--- config.mk ---
export PLATFORM = asap7
export DESIGN_NAME = rs_branch_queue
export DESIGN_NICKNAME = d
export VERILOG_FILES = /design/src/rtl/rs_branch_queue.sv
export SDC_FILE = /design/constraint.sdc
export NUM_CORES = 2
export LEC_CHECK = 0
export ABC_AREA = 0
export BUFFER_PORTS_ARGS = -buffer_cell BUFx2_ASAP7_75t_R
export CAP_MARGIN = 20
export CORE_MARGIN = 0.5
export CORE_UTILIZATION = 56
export CORNER = TC
export CTS_CLUSTER_DIAMETER = 8
export DETAILED_ROUTE_END_ITERATION = 7
export HOLD_SLACK_MARGIN = 6.0
export PLACE_DENSITY = 0.92
export SLEW_MARGIN = 20
export SYNTH_ARGS = -nofsm -noshare
export SYNTH_HDL_FRONTEND = slang
export SYNTH_SLANG_ARGS = --single-unit
export TNS_END_PERCENT = 20
--- constraint.sdc ---
# times in ps, capacitances in fF
create_clock -name clk -period 490 [get_ports clk]
set_clock_uncertainty 10 [all_clocks]
set_input_delay 98 -clock clk [delete_from_list [all_inputs] [get_ports clk]]
set_output_delay 98 -clock clk [all_outputs]
set_load 2 [all_outputs]
--- src/rtl/rs_branch_queue.sv ---
// rs_branch_queue: collapsing-queue reservation station feeding the branch executor.
// Optional build macro RS_BRANCH_INORDER_EN restricts issue to the oldest entry only.
module rs_branch_queue #(
  parameter int unsigned DEPTH = 4,
  parameter int unsigned NCDB  = 3,
  parameter int unsigned XLEN  = 32,
  parameter int unsigned TAG_W = 4,
  parameter int unsigned OP_W  = 6
) (
  input  logic                       clk,
  input  logic                       rst,
  input  logic                       flush,
  input  logic                       alloc_en,
  input  logic [XLEN-1:0]            alloc_pc,
  input  logic [OP_W-1:0]            alloc_op,
  input  logic [XLEN-1:0]            alloc_imm,
  input  logic [TAG_W-1:0]           alloc_tagx,
  input  logic [TAG_W-1:0]           alloc_tagy,
  input  logic [XLEN-1:0]            alloc_datax,
  input  logic [XLEN-1:0]            alloc_datay,
  output logic                       full,
  output logic [$clog2(DEPTH+1)-1:0] count,
  input  logic [NCDB-1:0]            cdb_valid,
  input  logic [NCDB*TAG_W-1:0]      cdb_tag,
  input  logic [NCDB*XLEN-1:0]       cdb_data,
  input  logic                       issue_ready,
  output logic                       issue_valid,
  output logic [XLEN-1:0]            issue_pc,
  output logic [XLEN-1:0]            issue_offset,
  output logic [XLEN-1:0]            issue_datax,
  output logic [XLEN-1:0]            issue_datay,
  output logic [OP_W-1:0]            issue_op
);

  localparam int unsigned IDX_W = $clog2(DEPTH);
  localparam int unsigned CNT_W = $clog2(DEPTH+1);

  typedef struct packed {
    logic             valid;
    logic [XLEN-1:0]  pc;
    logic [OP_W-1:0]  op;
    logic [XLEN-1:0]  imm;
    logic [TAG_W-1:0] tagx;
    logic [TAG_W-1:0] tagy;
    logic [XLEN-1:0]  datax;
    logic [XLEN-1:0]  datay;
  } entry_t;

  entry_t           r_q [DEPTH];
  logic [CNT_W-1:0] r_count;
  logic             r_full;

  entry_t           w_wk [DEPTH];
  entry_t           w_nq [DEPTH];
  entry_t           w_new;
  logic [DEPTH-1:0] w_ready;
  logic             w_any_ready;
  logic [IDX_W-1:0] w_sel;
  logic             w_fire;
  logic             w_alloc;
  logic [CNT_W-1:0] w_base;
  logic [CNT_W-1:0] w_n_count;
  logic [XLEN:0]    w_hx;
  logic [XLEN:0]    w_hy;
  logic [XLEN:0]    w_ax;
  logic [XLEN:0]    w_ay;

  // Returns {hit, data}; descending scan so the lowest matching channel wins.
  function automatic logic [XLEN:0] cdb_lookup(
    input logic [TAG_W-1:0]      tag,
    input logic [NCDB-1:0]       v,
    input logic [NCDB*TAG_W-1:0] t,
    input logic [NCDB*XLEN-1:0]  d
  );
    logic [XLEN:0] res;
    res = '0;
    for (int c = NCDB - 1; c >= 0; c--) begin
      if (tag != '0 && v[c] && t[c*TAG_W +: TAG_W] == tag) res = {1'b1, d[c*XLEN +: XLEN]};
    end
    return res;
  endfunction

  // Wakeup of stored entries plus the allocation bypass.
  always_comb begin
    w_hx = '0;
    w_hy = '0;
    for (int i = 0; i < DEPTH; i++) begin
      w_wk[i]    = r_q[i];
      w_ready[i] = r_q[i].valid && r_q[i].tagx == '0 && r_q[i].tagy == '0;
      w_hx = cdb_lookup(r_q[i].tagx, cdb_valid, cdb_tag, cdb_data);
      w_hy = cdb_lookup(r_q[i].tagy, cdb_valid, cdb_tag, cdb_data);
      if (w_hx[XLEN]) begin
        w_wk[i].tagx  = '0;
        w_wk[i].datax = w_hx[XLEN-1:0];
      end
      if (w_hy[XLEN]) begin
        w_wk[i].tagy  = '0;
        w_wk[i].datay = w_hy[XLEN-1:0];
      end
    end
    w_ax = cdb_lookup(alloc_tagx, cdb_valid, cdb_tag, cdb_data);
    w_ay = cdb_lookup(alloc_tagy, cdb_valid, cdb_tag, cdb_data);
    w_new       = '0;
    w_new.valid = 1'b1;
    w_new.pc    = alloc_pc;
    w_new.op    = alloc_op;
    w_new.imm   = alloc_imm;
    w_new.tagx  = w_ax[XLEN] ? '0 : alloc_tagx;
    w_new.datax = w_ax[XLEN] ? w_ax[XLEN-1:0] : alloc_datax;
    w_new.tagy  = w_ay[XLEN] ? '0 : alloc_tagy;
    w_new.datay = w_ay[XLEN] ? w_ay[XLEN-1:0] : alloc_datay;
  end

  // Issue select from stored state only.
  always_comb begin
    w_any_ready = 1'b0;
    w_sel       = '0;
`ifdef RS_BRANCH_INORDER_EN
    w_any_ready = w_ready[0];
`else
    for (int i = DEPTH - 1; i >= 0; i--) begin
      if (w_ready[i]) begin
        w_any_ready = 1'b1;
        w_sel       = IDX_W'(i);
      end
    end
`endif
  end

  // Collapse past the fired entry, then append the allocation at the new tail.
  always_comb begin
    w_fire    = w_any_ready & issue_ready;
    w_alloc   = alloc_en & ~r_full;
    w_base    = r_count - CNT_W'(w_fire);
    w_n_count = w_base + CNT_W'(w_alloc);
    for (int j = 0; j < DEPTH - 1; j++) begin
      w_nq[j] = (w_fire && IDX_W'(j) >= w_sel) ? w_wk[j+1] : w_wk[j];
    end
    w_nq[DEPTH-1] = w_fire ? '0 : w_wk[DEPTH-1];
    if (w_alloc) begin
      for (int j = 0; j < DEPTH; j++) begin
        if (CNT_W'(j) == w_base) w_nq[j] = w_new;
      end
    end
  end

  always_ff @(posedge clk or negedge rst) begin
    if (!rst) begin
      for (int i = 0; i < DEPTH; i++) r_q[i] <= '0;
      r_count <= '0;
      r_full  <= 1'b0;
    end else if (flush) begin
      for (int i = 0; i < DEPTH; i++) r_q[i] <= '0;
      r_count <= '0;
      r_full  <= 1'b0;
    end else begin
      for (int i = 0; i < DEPTH; i++) r_q[i] <= w_nq[i];
      r_count <= w_n_count;
      r_full  <= (w_n_count == CNT_W'(DEPTH));
    end
  end

  assign full        = r_full;
  assign count       = r_count;
  assign issue_valid = w_any_ready;

  always_comb begin
    issue_pc     = '0;
    issue_offset = '0;
    issue_datax  = '0;
    issue_datay  = '0;
    issue_op     = '0;
    if (w_any_ready) begin
      issue_pc     = r_q[w_sel].pc;
      issue_offset = r_q[w_sel].imm;
      issue_datax  = r_q[w_sel].datax;
      issue_datay  = r_q[w_sel].datay;
      issue_op     = r_q[w_sel].op;
    end
  end

endmodule

==> impl_metrics.ini <==
[outcome]
status = finished, violations left
violations = setup timing

[setup_path]
crit_chain = AND4x2 -> AO33x2 -> INVx3 -> AND2x4 -> BUFx12f -> NAND2x1 -> OA211x2 -> OA21x2 -> BUFx6f
r2r_slack_ps = -4
worstPathArrival_ps = 482
reg2reg_from = r_q[494]
reg2reg_to = r_q[374]
startpoint = r_q[494]
crit_path_end_kind = output pin
critPathKind = reg -> out
slowest_stage = DFFASRHQNx1
slowest_delay_ps = 60
critPathTopFamily = simple AND/OR/NAND/NOR gates
crit_end = issue_offset[30]
crit_cells = 9
crit_path_max_fanout = 42
critPathRequiredTime_ps = 382
critical_path_buf_inv_count = 3
r2r_cells = 9
start_kind = register

[routing]
wl_m3_mm = 11.9
vias = 70900
drc = 0
drt_wl_total_mm = 27.3
postRouteAntennaNets = 0
wl_m4_mm = 6.76
detail_route.wl_per_cell_um = 3.95
vias_per_cell = 10.2
m2_length_mm = 5.83
drtIter0Drc = 3334
drt_first_pass_iters = 8

[timing]
timing.final.ws_setup_ps = -100
final.setup.tns_ps = -12069
slew_violations = 0
setup_viol = 149
period_needed_ps = 590
relSlewSlack_pct = 33.9
max_freq_ghz = 1.69
rsz0062_at_grt = true
hold_viol_final = 0
tightestPinTransition_ps = 211
period_share_pct = 121
hold_slack_ps = 10.6

[floorplanning]
die_w_um = 37.3
core_area_um2 = 1310
start_util_pct = 56.3
design.die.area_um2 = 1390
ios = 397
num_rows = 134
die_h_um = 37.3

[layout]
final_cell_mix = DFFASRHQNx1, TIEHIx1, NAND2x1, OA211x2, AND2x2
area_growth_pct = 10.7
n_antenna_cell = 0
utilization_pct = 62.4
nFillCells = 5953
stdcell_area_um2 = 818
fin_nets = 6810
drive_gt1_share_pct = 38.6

[worst_hold_path]
hold_class = in -> reg

[clock_tree]
cts.sinks = 576
clockBufferDepth = 3
cts_made_buffers = 49
h-tree-depth = 2
path_clk_slew_ps = 21
root_buffer = BUFx8
tritoncts = done
clock_latency_ps = 111

[logic_synthesis]
ys_types = 46
ys_warn_count = 1
ys_async_sr_fraction_pct = 100
synthCells = 5912
syn_area_um2 = 738
post-synth-top-area-cell = DFFASRHQNx1
seq_area_frac_synth_pct = 29.6
yosysTopAreaCellShare_pct = 29.6
synth_top_flop_cell = DFFASRHQNx1
synthTopCellsByArea = DFFASRHQNx1, OA211x2, BUFx2, NAND2x1, AND2x2
synth-seq-cells = 576
syn_area_per_cell_um2 = 0.125

[placement]
port_buffers = 396
hpwlAfterDp_mm = 17.9
placed_area_um2 = 783
gp_congestion = 0.698
pre_cts_slack_ps = -5.50

[job]
maxCapViolCount = 0

[power_and_ir_drop]
ir_drop_v = 0.00544
powerDensity_nw_per_um2 = 11700
leakage_nw = 763

[global_routing]
grt_use_total_pct = 22.3
grt_pass1_wl_mm = 37.6
grt_max_degree = 115
grt_pass1_vias = 60400
grt-ovfl-total = 0
worst min-delay path by stage:
stage	from	endpoint	slack, ps	cells after the start
2_1_floorplan	r_q[142]	r_q[285]	61	2
5_1_grt	alloc_pc[14]	r_q[124]	8	3
3_3_place_gp	r_q[142]	r_q[285]	64	2
4_1_cts	alloc_pc[23]	r_q[133]	7	3
3_5_place_dp	r_q[142]	r_q[285]	65	2
6_report	alloc_pc[14]	r_q[124]	11	3
report_power, final:
group | internal [mW] | total (mW) | switching (mW) | leakage, nW
clock | 0.755 | 1.43 | 0.675 | 30.8
combinational | 2.96 | 6.05 | 3.09 | 648
sequential | 1.75 | 2.09 | 0.339 | 84.4
registers in the layout, indices dropped and copies added, names as in the netlist:
register,count
count,3
r_q,572
full,1
worst reg2reg max path: cells and delay by family, from the launching register on:
family          cells  stage delay, ps
compound gates      5             244
flops               1              60
buf+inv             3             114
simple gates        1              52
Yosys cell counts, types with 68 or more instances:
master	instances
OA211x2	522
AND2x2	475
DFFASRHQNx1	576
OR2x2	69
NAND2x1	567
AO221x1	251
INVx1	388
OA21x2	365
AO31x2	68
AO32x1	218
BUFx2	686
AND3x1	374
NOR2x1	103
AO21x1	379
OR3x1	316
OA22x2	85
area by class of cell:
class	instances	area, um2	share of cell area (%)
multi-input cells	4212	448	54.8
flip-flops and latches	576	218	26.7
repair buffers	748	77.0	9.42
tie cells	576	25.2	3.08
inverters	389	17.1	2.10
clock buffers	60	16.5	2.02
well taps	336	9.80	1.20
clock inverters	27	5.47	0.669
layer usage:
layer	GRT usage, %	vias to the layer above	part of all wire (%)
M6	0.689	39	1.2
M5	11.0	348	8.9
M2	44.7	34900	21
M1	-	22200	-
M7	0.700	-	0.38
M4	12.6	2338	25
M3	41.5	11100	43
cell families after synthesis:
family | synth area share [%]
AOI/OAI and AO/OA | 34.9
xor gates and xnor gates | 1.70
and+or+nand+nor | 24.0
buffers and inverters | 9.81
DFF | 29.6
other | 0.00592
through the flow:
step	total power [mW]	std cells
after floorplan	6.69	6487
after global placement	7.64	6793
after detailed placement	7.73	6793
after CTS	9.29	6906
after global routing	9.73	6924
final	9.58	6924
timing repair:
item	4_1_cts	5_1_grt
gates cloned	6	6
setup endpoints to repair	135	193
hold buffers	10	2
hold endpoints to repair	44	2
resized for setup	134	84
setup buffers	10	10
pin swaps	14	46
No activity file was read; power rests on OpenSTA's default activity.
